**src/rtl/ps2_key_emitter.sv**
```systemverilog
// Keyboard-side PS/2 transmitter: one decimal digit in, one full keystroke
// (make, 0xF0, make) out on an emulated PS/2 clock/data pair.
module ps2_key_emitter #(
  parameter int HALF_PERIOD = 4000,
  parameter int GAP_CYCLES  = 20000
) (
  input  logic       clk,
  input  logic       rst,
  input  logic [3:0] key_digit,
  input  logic       key_valid,
  output logic       key_ready,
  output logic       ps2_kb_clk,
  output logic       ps2_kb_data,
  output logic       key_err,
  output logic       key_done,
  output logic [1:0] dbg_state
);

  // Handshake: a request is taken on any edge where key_valid && key_ready;
  // key_ready is high only in IDLE, so requests while busy are simply dropped.

  localparam int CNT_MAX = (GAP_CYCLES > HALF_PERIOD) ? GAP_CYCLES : HALF_PERIOD;
  localparam int CW      = $clog2(CNT_MAX + 1);

  typedef enum logic [1:0] {IDLE, SH_H, SH_L, GAP} state_t;

  state_t        state;
  logic [CW-1:0] phase;
  logic [3:0]    bit_idx;
  logic [1:0]    byte_idx;
  logic [7:0]    code;
  logic [7:0]    cur_byte;

  function automatic logic [7:0] make_code(input logic [3:0] d);
    logic [7:0] m;
    case (d)
      4'd0:    m = 8'h45;
      4'd1:    m = 8'h16;
      4'd2:    m = 8'h1E;
      4'd3:    m = 8'h26;
      4'd4:    m = 8'h25;
      4'd5:    m = 8'h2E;
      4'd6:    m = 8'h36;
      4'd7:    m = 8'h3D;
      4'd8:    m = 8'h3E;
      4'd9:    m = 8'h46;
      default: m = 8'h00;
    endcase
    return m;
  endfunction

  // Bit idx of an 11-bit frame: start, 8 data bits LSB first, odd parity, stop.
  function automatic logic frame_bit(input logic [7:0] b, input logic [3:0] idx);
    logic       v;
    logic [2:0] sel;
    sel = 3'(idx - 4'd1);
    if (idx == 4'd0)
      v = 1'b0;
    else if (idx <= 4'd8)
      v = b[sel];
    else if (idx == 4'd9)
      v = ~^b;
    else
      v = 1'b1;
    return v;
  endfunction

  assign cur_byte  = (byte_idx == 2'd1) ? 8'hF0 : code;
  assign dbg_state = state;

  always_ff @(posedge clk) begin
    if (!rst) begin
      state       <= IDLE;
      phase       <= '0;
      bit_idx     <= '0;
      byte_idx    <= '0;
      code        <= '0;
      key_ready   <= 1'b1;
      ps2_kb_clk  <= 1'b1;
      ps2_kb_data <= 1'b1;
      key_err     <= 1'b0;
      key_done    <= 1'b0;
    end else begin
      key_err  <= 1'b0;
      key_done <= 1'b0;
      case (state)
        IDLE: begin
          if (key_valid) begin
            if (key_digit <= 4'd9) begin
              code        <= make_code(key_digit);
              state       <= SH_H;
              phase       <= '0;
              bit_idx     <= '0;
              byte_idx    <= '0;
              key_ready   <= 1'b0;
              ps2_kb_clk  <= 1'b1;
              ps2_kb_data <= 1'b0;
            end else begin
              key_err <= 1'b1;
            end
          end
        end
        SH_H: begin
          if (phase == CW'(HALF_PERIOD - 1)) begin
            state      <= SH_L;
            phase      <= '0;
            ps2_kb_clk <= 1'b0;
          end else begin
            phase <= phase + CW'(1);
          end
        end
        SH_L: begin
          if (phase == CW'(HALF_PERIOD - 1)) begin
            phase      <= '0;
            ps2_kb_clk <= 1'b1;
            // Data only moves together with the rising PS/2 clock.
            if (bit_idx < 4'd10) begin
              state       <= SH_H;
              bit_idx     <= bit_idx + 4'd1;
              ps2_kb_data <= frame_bit(cur_byte, bit_idx + 4'd1);
            end else begin
              state       <= GAP;
              ps2_kb_data <= 1'b1;
            end
          end else begin
            phase <= phase + CW'(1);
          end
        end
        GAP: begin
          if (phase == CW'(GAP_CYCLES - 1)) begin
            phase <= '0;
            if (byte_idx < 2'd2) begin
              state       <= SH_H;
              byte_idx    <= byte_idx + 2'd1;
              bit_idx     <= '0;
              ps2_kb_clk  <= 1'b1;
              ps2_kb_data <= 1'b0;
            end else begin
              state     <= IDLE;
              key_ready <= 1'b1;
              key_done  <= 1'b1;
            end
          end else begin
            phase <= phase + CW'(1);
          end
        end
        default: state <= IDLE;
      endcase
    end
  end

endmodule

```
**config.mk**
```make
export PLATFORM = asap7
export DESIGN_NAME = ps2_key_emitter
export DESIGN_NICKNAME = d
export VERILOG_FILES = /design/src/rtl/ps2_key_emitter.sv
export SDC_FILE = /design/constraint.sdc
export NUM_CORES = 1
export LEC_CHECK = 0
export ABC_AREA = 1
export BUFFER_PORTS_ARGS = -buffer_cell BUFx2_ASAP7_75t_R
export CAP_MARGIN = 15
export CORE_MARGIN = 1
export CORE_UTILIZATION = 62
export CORNER = BC
export DETAILED_ROUTE_END_ITERATION = 8
export PLACE_DENSITY = 0.82
export SLEW_MARGIN = 20
export SYNTH_ARGS = -nofsm -noshare
export SYNTH_HDL_FRONTEND = slang
export SYNTH_SLANG_ARGS = --single-unit
```
**constraint.sdc**
```tcl
# times in ps, capacitances in fF
create_clock -name clk -period 230 [get_ports clk]
set_input_delay 23 -clock clk [delete_from_list [all_inputs] [get_ports clk]]
set_output_delay 23 -clock clk [all_outputs]
set_load 0.5 [all_outputs]
```
Yosys cells after proc, flatten, opt, wreduce, memory -nomap -nowiden

Memories as Yosys holds them, arrays and structs flattened. A register that Yosys moved wholly into a read port is not among the register bits.
Index checks and enable logic that the tools add are counted.

Bits in registers: 36
Latch bits: 0
RAM bits: 0
Memory bits (read-only): 112
Input bits: 7
Output and inout port bits: 7
Word-level logic and storage cells: 102
Memories: 1

Memory list:

| name            | words | width | read ports | clocked after memory_dff | write ports | RTL line | RTL |
|---|---|---|---|---|---|---|---|
| (no name shown) | 16    | 7     | 1          | 1                        | 0           | 36       | `case (d)` |

Add/subtract/negate cells: 4
$mul: 0
Divide/modulo/power cells: 0
$lt $le $gt $ge: 5
Eq/ne operators: 15
Shift-type cells: 0
Muxes and demuxes: 50
Bitwise logic cells: 0
Reductions and logical operators: 17

Operators by type and width:

| operator                                                   | count |
|---|---|
| 2-to-1 mux 15 bit                                          | 4 |
| one-hot mux 15 bit (3 select lines)                        | 1 |
| 2-to-1 mux 4 bit                                           | 6 |
| 2-to-1 mux 1 bit                                           | 21 |
| 2-to-1 mux 2 bit                                           | 10 |
| inequality test 2 bit, second input constant               | 8 |
| adder 15 x 1 -> 15 bit, second input constant              | 1 |
| equality test 15 x 12 -> 1 bit, second input constant      | 1 |
| equality test 15 bit, second input constant                | 1 |
| AND reduction 5 bit                                        | 3 |
| one-hot mux 4 bit (3 select lines)                         | 1 |
| AND reduction 6 bit                                        | 2 |
| AND reduction 3 bit                                        | 3 |
| <= comparator 4 bit, second input constant                 | 2 |
| 2-to-1 mux 8 bit                                           | 1 |
| one-hot mux 2 bit (4 select lines)                         | 1 |
| XNOR reduction 8 bit                                       | 1 |
| AND reduction 7 bit                                        | 1 |
| adder 4 x 1 -> 4 bit, second input constant                | 1 |
| equality test 2 x 1 -> 1 bit, second input constant        | 2 |
| equality test 2 bit, second input constant                 | 2 |
| equality test 4 bit, second input constant                 | 1 |
| logical NOT 4 bit                                          | 1 |
| less-than comparator 3 x 4 -> 1 bit, second input constant | 1 |
| other kinds (15)                                           | 15 |

Logic depth before layout (Yosys ltp)

Gate-level depths: netlist of the first run.

Depth after elaboration: 9
Mapped depth: 11
Gate-level depth less buffers: 10

Worst setup path after synthesis of the first run

Ideal clock, no wire load.

Path kind: flip-flop to flip-flop
Start: register phase[0]
End: register phase[12]
Library setup time: 15.1 ps
Data arrival time: 191.3 ps
Data required time: 214.9 ps
Path slack: 23.5 ps
Cell stages (with the launch flop): 11
Buffers on the path: 1
Clock period less this slack: 206.5 ps
Path through: DFFHQNx1 > NOR2x2 > AND2x4 > NAND3x2 > OAI21x1 > INVx3 > NOR2x2 > NAND2x2 > NAND2x2 > BUFx12f > NOR2x2

Cells in the longest elaborated chain, start to end: 3

Ends and longest elaborated chain:

| element                                        | RTL line      | RTL |
|---|---|---|
| start, declared                                | 28            | `logic [CW-1:0] phase;` |
| start signal, assigned                         | 109           | `phase <= phase + CW'(1);` |
| start signal, assigned                         | 126           | `phase <= phase + CW'(1);` |
| start signal, assigned                         | 144           | `phase <= phase + CW'(1);` |
| adder 15 x 1 -> 15 bit (tied with other cells) | 109, 126, 144 |  |
| 2-to-1 mux 15 bit (on tied branches)           | 104, 113, 130 |  |
| one-hot mux 15 bit (3 select lines) (*)        | 86            | `case (state)` |

Mark *: on every way between the ends. The rest lies on a longest branch, timed or not.
A chain may end at the register's enable or synchronous reset.

Worst setup path in the final report of the first run

Start: register phase[0]
End: register phase[10]

Same word-level chain as after synthesis.

==> results of run 1 <==
state kept, by name (all words and copies together), names as in the netlist:
| signal | flops |
|---|---|
| ps2_kb_clk | 1 |
| dbg_state | 2 |
| key_err | 1 |
| key_done | 1 |
| bit_idx | 4 |
| phase | 15 |
| ps2_kb_data | 1 |
| code | 7 |
| key_ready | 1 |
| byte_idx | 2 |
layer usage:
metal  share of wire (%)  track usage, %  routed length [um]  up-vias
M6                     0               0                   0        0
M4                   7.2            2.30                  41        8
M5                  0.88            1.31                   5        0
M1                     -               -                   -     1024
M7                     0               0                   0        -
M3                    49            15.1                 281       86
M2                    42            18.3                 241     1299
path summary, 6_finish.rpt:
kind	start	to	cells past startpoint
worst max-delay path	phase[0]	phase[10]	10
worst max register to register	phase[0]	phase[10]	10
worst min register to register	ps2_kb_clk	ps2_kb_clk	3
worst min-delay path	rst	dbg_state[0]	2
per-stage QoR:
step | cell area (um^2) | cells
3_3_place_gp | 40.1 | 379
3_5_place_dp | 40.1 | 379
6_report | 40.6 | 385
5_1_grt | 40.6 | 385
2_1_floorplan | 37.6 | 310
4_1_cts | 40.6 | 385
area by class of cell:
| cell class | instances | area (um^2) |
|---|---|---|
| Multi-Input combinational cell | 219 | 24.3 |
| Clock buffer | 6 | 0.437 |
| Sequential cell | 35 | 10.2 |
| Timing Repair Buffer | 20 | 1.68 |
| Tap cell | 56 | 1.63 |
| Fill cell | 307 | 17.8 |
| Inverter | 49 | 2.30 |
where the power goes:
| part | internal (W) | switching [W] | total [W] |
|---|---|---|---|
| combinational | 0.0000597 | 0.0000858 | 0.000145 |
| sequential | 0.000242 | 0.0000103 | 0.000253 |
| clock | 0.0000351 | 0.0000724 | 0.000107 |
cells by family (layout without fill, tap and decap cells):
logic type             count (synthesis)  after routing  synth area share, %
AND/OR/NAND/NOR                      137            137                 37.6
AO/OA/AOI/OAI                         64             64                 19.3
buffers and inverters                 56             75                 8.29
flip-flops                            35             35                 27.1
XOR/XNOR                              18             18                 7.71
critical path: stages (launching register included):
cell	delay [ps]
DFFHQNx1	52
NOR2x2	18
AND2x4	23
NAND2x2	10
NOR2x1	10
AOI21x1	15
NOR2x2	14
NAND2x2	15
NAND2x2	18
BUFx6f	21
NOR3x1	8
cells in the final DEF, fill, tap and decap left out:
cell / count
DFFHQNx1: 35
AND4x1: 3
XOR2x2: 15
NAND2x2: 3
AND2x2: 12
NAND3x1: 6
BUFx6f: 2
NOR2x2: 18
OA21x2: 7
AOI22x1: 1
OAI21x1: 16
XNOR2x1: 1
OR3x1: 1
XNOR2x2: 2
AOI211x1: 2
INVx1: 40
BUFx2: 19
AOI21x1: 20
AO22x1: 1
NOR2x1: 35
INVx2: 7
NAND3x2: 1
AOI221x1: 1
NAND2x1: 34
AND5x1: 1
BUFx3: 5
OA211x2: 4
NOR3x1: 2
OR4x1: 2
AND2x4: 1
AO21x1: 12
INVx3: 2
AND3x1: 18
==> results.json, run 1 <==
{
  "clock_tree_from_tritoncts": "built",
  "fmaxAchievable_mhz": 4600,
  "post_drt_via_cell_ratio": 6.28,
  "coreArea_um2": 58.4,
  "syn_area_per_cell_um2": 0.121,
  "grt_util_all_layers_pct": 7.63,
  "grt_pass1_wl_um": 970,
  "ys.flop_type": "DFFHQNx1",
  "remaining_drc_errors": 0,
  "placement.setup.worst_slack_ps": 10.8,
  "ant_nets": 0,
  "grt_pass1_vias": 2239,
  "relSlewSlack_pct": 65.6,
  "globalplace.congestion": 0.537,
  "status": "completed",
  "cellLeakagePower_nw": 25.3,
  "post_detail_place_hpwl_um": 472,
  "floorplan.die_area_um2": 95.9,
  "synth-seq-area-share_pct": 27.1,
  "synthCells": 310,
  "clock_tree.root_cell": "BUFx2",
  "fin_ws_ps": 12.8,
  "post_route_cells_drive_above_1_share_pct": 29.8,
  "final.setup.tns_ps": 0,
  "final_nets": 337,
  "synth.area.top_cells": "DFFHQNx1 (27%), NOR2x1 (8.1%), NAND2x1 (7.9%)",
  "cts_buffers": 5,
  "area.growth.synth_to_final_pct": 7.78,
  "fp-row-count": 28,
  "fin_worst_hold_slack_ps": 11.8,
  "grt_setup_unrepaired": "no",
  "initial_utilization_pct": 64.5,
  "timing.final.hold_violations": 0,
  "cts.repair_timing.setup_buffer_count": 0,
  "antenna_cells": 0,
  "detailed_router_iteration_count_before_antenna_repair": 3,
  "synth-async-reset-ratio_pct": 0,
  "power_density_nw_per_um2": 12500,
  "ff2ff_setup_slack_ps": 13,
  "clock_sink_count": 35,
  "postSynthRegisterBits": 35,
  "clk-insertion-delay-late_ps": 37,
  "initialDrtViolationCount": 19,
  "grt_start_max_net_pins": 14,
  "finClkSkew_ps": 3.10,
  "drt-wirelength-per-cell_um": 1.48,
  "die_height_um": 9.79,
  "worst-setup-path-type": "reg2reg",
  "total_power_w": 0.000506,
  "finalCriticalPeriod_ps": 217,
  "hold_path.class": "in2reg",
  "synthesis.nets": 317,
  "num_ports": 14,
  "ys_top_cells_by_count": "INVx1 (40), DFFHQNx1 (35), NOR2x1 (35), NAND2x1 (34), AOI21x1 (20)",
  "critical_path_arrival_ps": 247,
  "synth_largest_area_cell": "DFFHQNx1",
  "postCtsResizedCells": 0,
  "clkSlewWorstSetupHoldPaths_ps": 22,
  "grt.overflow.total": 0,
  "yosys_warnings": 1,
  "detail_route.wirelength_um": 570,
  "worst-slew-pin-transition_ps": 110,
  "critical_path_required_time_ps": 259,
  "layout_worst_path_cycle_share_pct": 94.4,
  "ir_drop_mv": 2.85,
  "drv.max_cap_violation_count": 0,
  "port-buffer-count": 13,
  "post-synth-top-count-cell": "INVx1",
  "yosysTopAreaCellShare_pct": 27.1,
  "critical_path_peak_fanout": 5,
  "cts_max_path_buffers": 2,
  "critPathLaunchType": "flop",
  "routed-via-count": 2417,
  "synth_area_um2": 37.6,
  "finalMaxSlewViolations": 0,
  "ys_types": 34,
  "setup.worst_path.end_class": "flop",
  "timing.final.setup_violations": 0,
  "clock_tree.htree_level_count": 2,
  "postLayoutCoreUtil_pct": 69.5,
  "die_x_um": 9.79,
  "cts_hold_buffers": 0
}
No activity file was read; power rests on OpenSTA's default activity.
==> run 2, diff against run 1 <==
CORE_ASPECT_RATIO = 1.2   (was not set)
==> results.json, run 2 (synthesis results as in run 1) <==
{
  "status": "completed",
  "hold_path.class": "in2reg",
  "grt.overflow.total": 0,
  "grt_pass1_vias": 2385,
  "power_density_nw_per_um2": 13200,
  "routed-via-count": 2387,
  "ir_drop_mv": 4.81,
  "post_detail_place_hpwl_um": 467,
  "detailed_router_iteration_count_before_antenna_repair": 3,
  "final_common_cell": "INVx1",
  "cts_max_path_buffers": 2,
  "number_of_flip_flops_in_the_largest_register": 15,
  "relSlewSlack_pct": 64.6,
  "register_with_the_most_flip_flops": "phase",
  "clock_tree.htree_level_count": 2,
  "clk-insertion-delay-late_ps": 38,
  "port-buffer-count": 13,
  "postLayoutCoreUtil_pct": 68.9,
  "setup.worst_path.end_class": "flop",
  "layout_worst_path_cycle_share_pct": 92.5,
  "worstPathCellList": "NOR2x2 > INVx2 > NOR2x1 > NAND2x1 > OAI21x1 > INVx3 > NOR2x2 > NAND2x2 > NAND2x2 > BUFx6f > NOR2x2",
  "area.growth.synth_to_final_pct": 8.36,
  "layout.cells.most_common_list": "INVx1 (40), NOR2x1 (35), DFFHQNx1 (35), NAND2x1 (34), AOI21x1 (20)",
  "crit_path_frequent_cell": "NOR2x2",
  "clkSlewWorstSetupHoldPaths_ps": 25,
  "slowest_delay_ps": 51,
  "globalplace.congestion": 0.570,
  "grt_setup_unrepaired": "no",
  "wl_m2_um": 194,
  "largest_registers": "phase x15, code x7, bit_idx x4",
  "antenna_cells": 0,
  "coreArea_um2": 59.2,
  "cellLeakagePower_nw": 25.3,
  "initialDrtViolationCount": 55,
  "floorplan.die_area_um2": 96.0,
  "post_route_cells_drive_above_1_share_pct": 29.6,
  "critical_path_required_time_ps": 259,
  "timing.final.setup_violations": 0,
  "final_nets": 335,
  "cts_buffers": 5,
  "cts_hold_buffers": 0,
  "final.fill_count": 340,
  "fmaxAchievable_mhz": 4700,
  "worstPathBufferInverterCount": 3,
  "critical_path_arrival_ps": 242,
  "clock_tree_from_tritoncts": "built",
  "remaining_drc_errors": 0,
  "clock_tree.root_cell": "BUFx2",
  "grt_pass1_wl_um": 986,
  "die_x_um": 9.11,
  "crit_family": "simple AND/OR/NAND/NOR gates",
  "num_ports": 14,
  "post_drt_via_cell_ratio": 6.12,
  "finalCriticalPeriod_ps": 213,
  "worst-slew-pin-transition_ps": 113,
  "critical_path_peak_fanout": 9,
  "grt_util_all_layers_pct": 8.02,
  "initial_utilization_pct": 63.6,
  "clock_sink_count": 35,
  "critPathLaunchType": "flop",
  "finalMaxSlewViolations": 0,
  "detailroute.wirelength.m3_um": 314,
  "die_height_um": 10.5,
  "finClkSkew_ps": 3.50,
  "drt-wirelength-per-cell_um": 1.41,
  "timing.final.hold_violations": 0,
  "cell_with_the_largest_stage_delay_on_the_worst_path": "DFFHQNx1",
  "ant_nets": 0,
  "final.setup.tns_ps": 0,
  "postCtsResizedCells": 0,
  "cts.repair_timing.setup_buffer_count": 0,
  "wl_m4_um": 24,
  "fp-row-count": 31,
  "detail_route.wirelength_um": 550,
  "worst-setup-path-type": "reg2reg",
  "top_layer_used": "M5",
  "drv.max_cap_violation_count": 0,
  "grt_start_max_net_pins": 14
}
run 2: cell types whose count changed in the layout (fill, tap and decap cells not counted):
| cell | change |
|---|---|
| BUFx12 | +1 |
| BUFx3 | -1 |
| BUFx6f | -1 |
| BUFx2 | -1 |
| BUFx4f | +1 |
run 2: final timing paths:
kind / startpoint / end / slack, ps / depth (start not counted)
setup / recovery: phase[11] / phase[2] / 17 / 11
hold reg to reg: ps2_kb_clk / ps2_kb_clk / 42 / 3
setup reg to reg: phase[11] / phase[2] / 17 / 11
hold / removal: rst / dbg_state[0] / 8 / 2
run 2: layout make-up:
| type | count | area [um^2] | share of cell area [%] |
|---|---|---|---|
| Multi-Input combinational cell | 219 | 24.3 | 59.6 |
| Sequential cell | 35 | 10.2 | 25.0 |
| Inverter | 49 | 2.30 | 5.65 |
| Tap cell | 62 | 1.81 | 4.43 |
| Timing Repair Buffer | 18 | 1.44 | 3.54 |
| Clock buffer | 7 | 0.714 | 1.75 |
run 2: metrics by stage:
| step | cells | total power, W | setup slack (ps) | cell area, um^2 | hold slack [ps] |
|---|---|---|---|---|---|
| finish | 390 | 0.000540 | 17.1 | 40.8 | 8.38 |
| floorplan | 310 | 0.000391 | 23.5 | 37.6 | 34.2 |
| detailed placement | 383 | 0.000406 | 15.1 | 40.1 | 41.6 |
| CTS | 390 | 0.000542 | 17.6 | 40.8 | 7.59 |
| global placement | 383 | 0.000404 | 16.3 | 40.1 | 41.4 |
| global route | 390 | 0.000555 | 5.70 | 40.8 | 6.42 |
run 2: report_power, final:
part           internal, W  total, W  switching, W
clock network    0.0000690  0.000144     0.0000755
registers         0.000242  0.000253     0.0000104
logic            0.0000574  0.000143     0.0000851
total             0.000369  0.000540      0.000171
run 2: metal layers:
layer	track usage (%)	vias up
M1	-	1020
M2	15.0	1267
M3	18.7	80
M4	2.18	20
M5	2.44	0
M6	0	0
M7	0	-
==> run 3, diff against run 2 <==
CORE_MARGIN = 2   (was 1)
==> results.json, run 3 (synthesis results as in run 1) <==
{
  "status": "completed",
  "fin_worst_hold_slack_ps": 9.50,
  "total_power_w": 0.000543,
  "cts_max_path_buffers": 2,
  "finalCriticalPeriod_ps": 219,
  "wl_m2_um": 204,
  "worstPathCellList": "NOR2x2 > AND2x4 > NAND2x2 > NOR2x1 > AOI21x1 > NOR2x2 > NAND2x2 > NAND2x2 > BUFx6f > NOR3x1",
  "drt-wirelength-per-cell_um": 1.49,
  "fmaxAchievable_mhz": 4580,
  "layout.cells.most_common_list": "INVx1 (40), NOR2x1 (35), DFFHQNx1 (35), NAND2x1 (34)",
  "setup.worst_path.end_class": "flop",
  "number_of_flip_flops_in_the_largest_register": 15,
  "placement.setup.worst_slack_ps": 16.4,
  "worst-slew-pin-transition_ps": 46.9,
  "coreArea_um2": 58.8,
  "detail_route.wirelength_um": 587,
  "cts_hold_buffers": 0,
  "grt_setup_unrepaired": "no",
  "die_height_um": 12.5,
  "gr-max-usage-layer": "M3",
  "critical_path_peak_fanout": 13,
  "final_common_cell": "INVx1",
  "placedCellCount": 385,
  "grt_pass1_vias": 2352,
  "relSlewSlack_pct": 85.3,
  "cellLeakagePower_nw": 25.5,
  "num_ports": 14,
  "initial_utilization_pct": 64.1,
  "post_route_cells_drive_above_1_share_pct": 30.2,
  "register_with_the_most_flip_flops": "phase",
  "slowest_delay_ps": 53,
  "floorplan.die_area_um2": 139,
  "grt_start_max_net_pins": 14,
  "clk-insertion-delay-late_ps": 38,
  "grt_util_all_layers_pct": 5.55,
  "finClkSkew_ps": 3.00,
  "m2_capacity_usage_during_global_routing_pct": 10.1,
  "worst_setup_path_startpoint": "phase[0]",
  "cts.repair_timing.setup_buffer_count": 0,
  "remaining_drc_errors": 0,
  "reg2reg_to": "phase[8]",
  "clock_sink_count": 35,
  "detailroute.wirelength.m3_um": 329,
  "crit_end": "phase[8]",
  "final_nets": 337,
  "port-buffer-count": 13,
  "m4_usage_pct": 1.07,
  "r2r-start": "phase[0]",
  "clkSlewWorstSetupHoldPaths_ps": 24,
  "largest_registers": "phase x15, code x7, bit_idx x4",
  "ff2ff_setup_slack_ps": 11,
  "drv.max_cap_violation_count": 0,
  "ir_drop_mv": 3.02,
  "finalMaxSlewViolations": 0,
  "grt.m3_usage_pct": 13.1,
  "clock_tree.htree_level_count": 2,
  "fin_ws_ps": 11.5,
  "cts_buffers": 5,
  "final.fill_count": 353,
  "reg2reg_depth": 10,
  "clock_tree_from_tritoncts": "built",
  "clock_tree.root_cell": "BUFx2",
  "timing.final.setup_violations": 0,
  "area.growth.synth_to_final_pct": 8.91,
  "post_detail_place_hpwl_um": 491,
  "critical_path_required_time_ps": 258,
  "routed-via-count": 2406,
  "final.setup.tns_ps": 0,
  "antenna_cells": 0,
  "grt.overflow.total": 0,
  "holdCritStartpoint": "rst",
  "power_density_nw_per_um2": 13200,
  "crit_path_frequent_cell": "NAND2x2",
  "globalplace.congestion": 0.557,
  "detailed_router_iteration_count_before_antenna_repair": 3,
  "critical_path_arrival_ps": 247,
  "critPathLaunchType": "flop",
  "fin_cells": 393,
  "die_x_um": 11.1,
  "timing.final.hold_violations": 0,
  "cell_with_the_largest_stage_delay_on_the_worst_path": "DFFHQNx1",
  "initialDrtViolationCount": 17,
  "hold_path.class": "in2reg",
  "ant_nets": 0,
  "wl_m4_um": 25,
  "post_drt_via_cell_ratio": 6.12,
  "layout_worst_path_cycle_share_pct": 95.0,
  "worst-setup-path-type": "reg2reg",
  "grt_pass1_wl_mm": 1.02,
  "postCtsResizedCells": 0,
  "fp-row-count": 31
}
## run 3: report_power, final
part | switching (W) | internal (W) | total, W
sequential | 0.0000106 | 0.000242 | 0.000253
clock | 0.0000766 | 0.0000696 | 0.000146
combinational | 0.0000861 | 0.0000578 | 0.000144
## run 3: worst min path at each step
stage / to / slack (ps) / cells after the start
final: dbg_state[0] / 10 / 2
after detailed placement: ps2_kb_clk / 43 / 3
after CTS: dbg_state[0] / 9 / 2
after global routing: byte_idx[1] / 9 / 2
after global placement: ps2_kb_clk / 43 / 3
after floorplan: ps2_kb_data / 34 / 3
## run 3: final cells by class
type,count,area [um^2],area share [%]
well taps,62,1.81,4.41
flip-flops and latches,35,10.2,24.9
inverters,49,2.30,5.62
repair buffers,20,1.62,3.95
clock buffers,8,0.744,1.81
multi-input cells,219,24.3,59.3
## run 3: routing by layer
metal	part of all wire, %	up-vias
M5	4.6	0
M2	35	1285
M4	4.3	24
M6	0	0
M7	0	-
M1	-	1025
M3	56	72
## run 3: per-stage QoR
step / cell area, um^2 / util, %
2_1_floorplan: 37.6 / -
3_3_place_gp: 40.3 / 68.5
3_5_place_dp: 40.3 / 68.5
4_1_cts: 41.0 / 69.8
5_1_grt: 41.0 / 69.8
6_report: 41.0 / 69.8
## run 3: worst max-delay path: cells and delay by family, from the launching register on
family                 cells  cell delay (ps)
AOI/OAI and AO/OA          1               16
DFF                        1               53
and+or+nand+nor            8              111
buffers and inverters      1               21
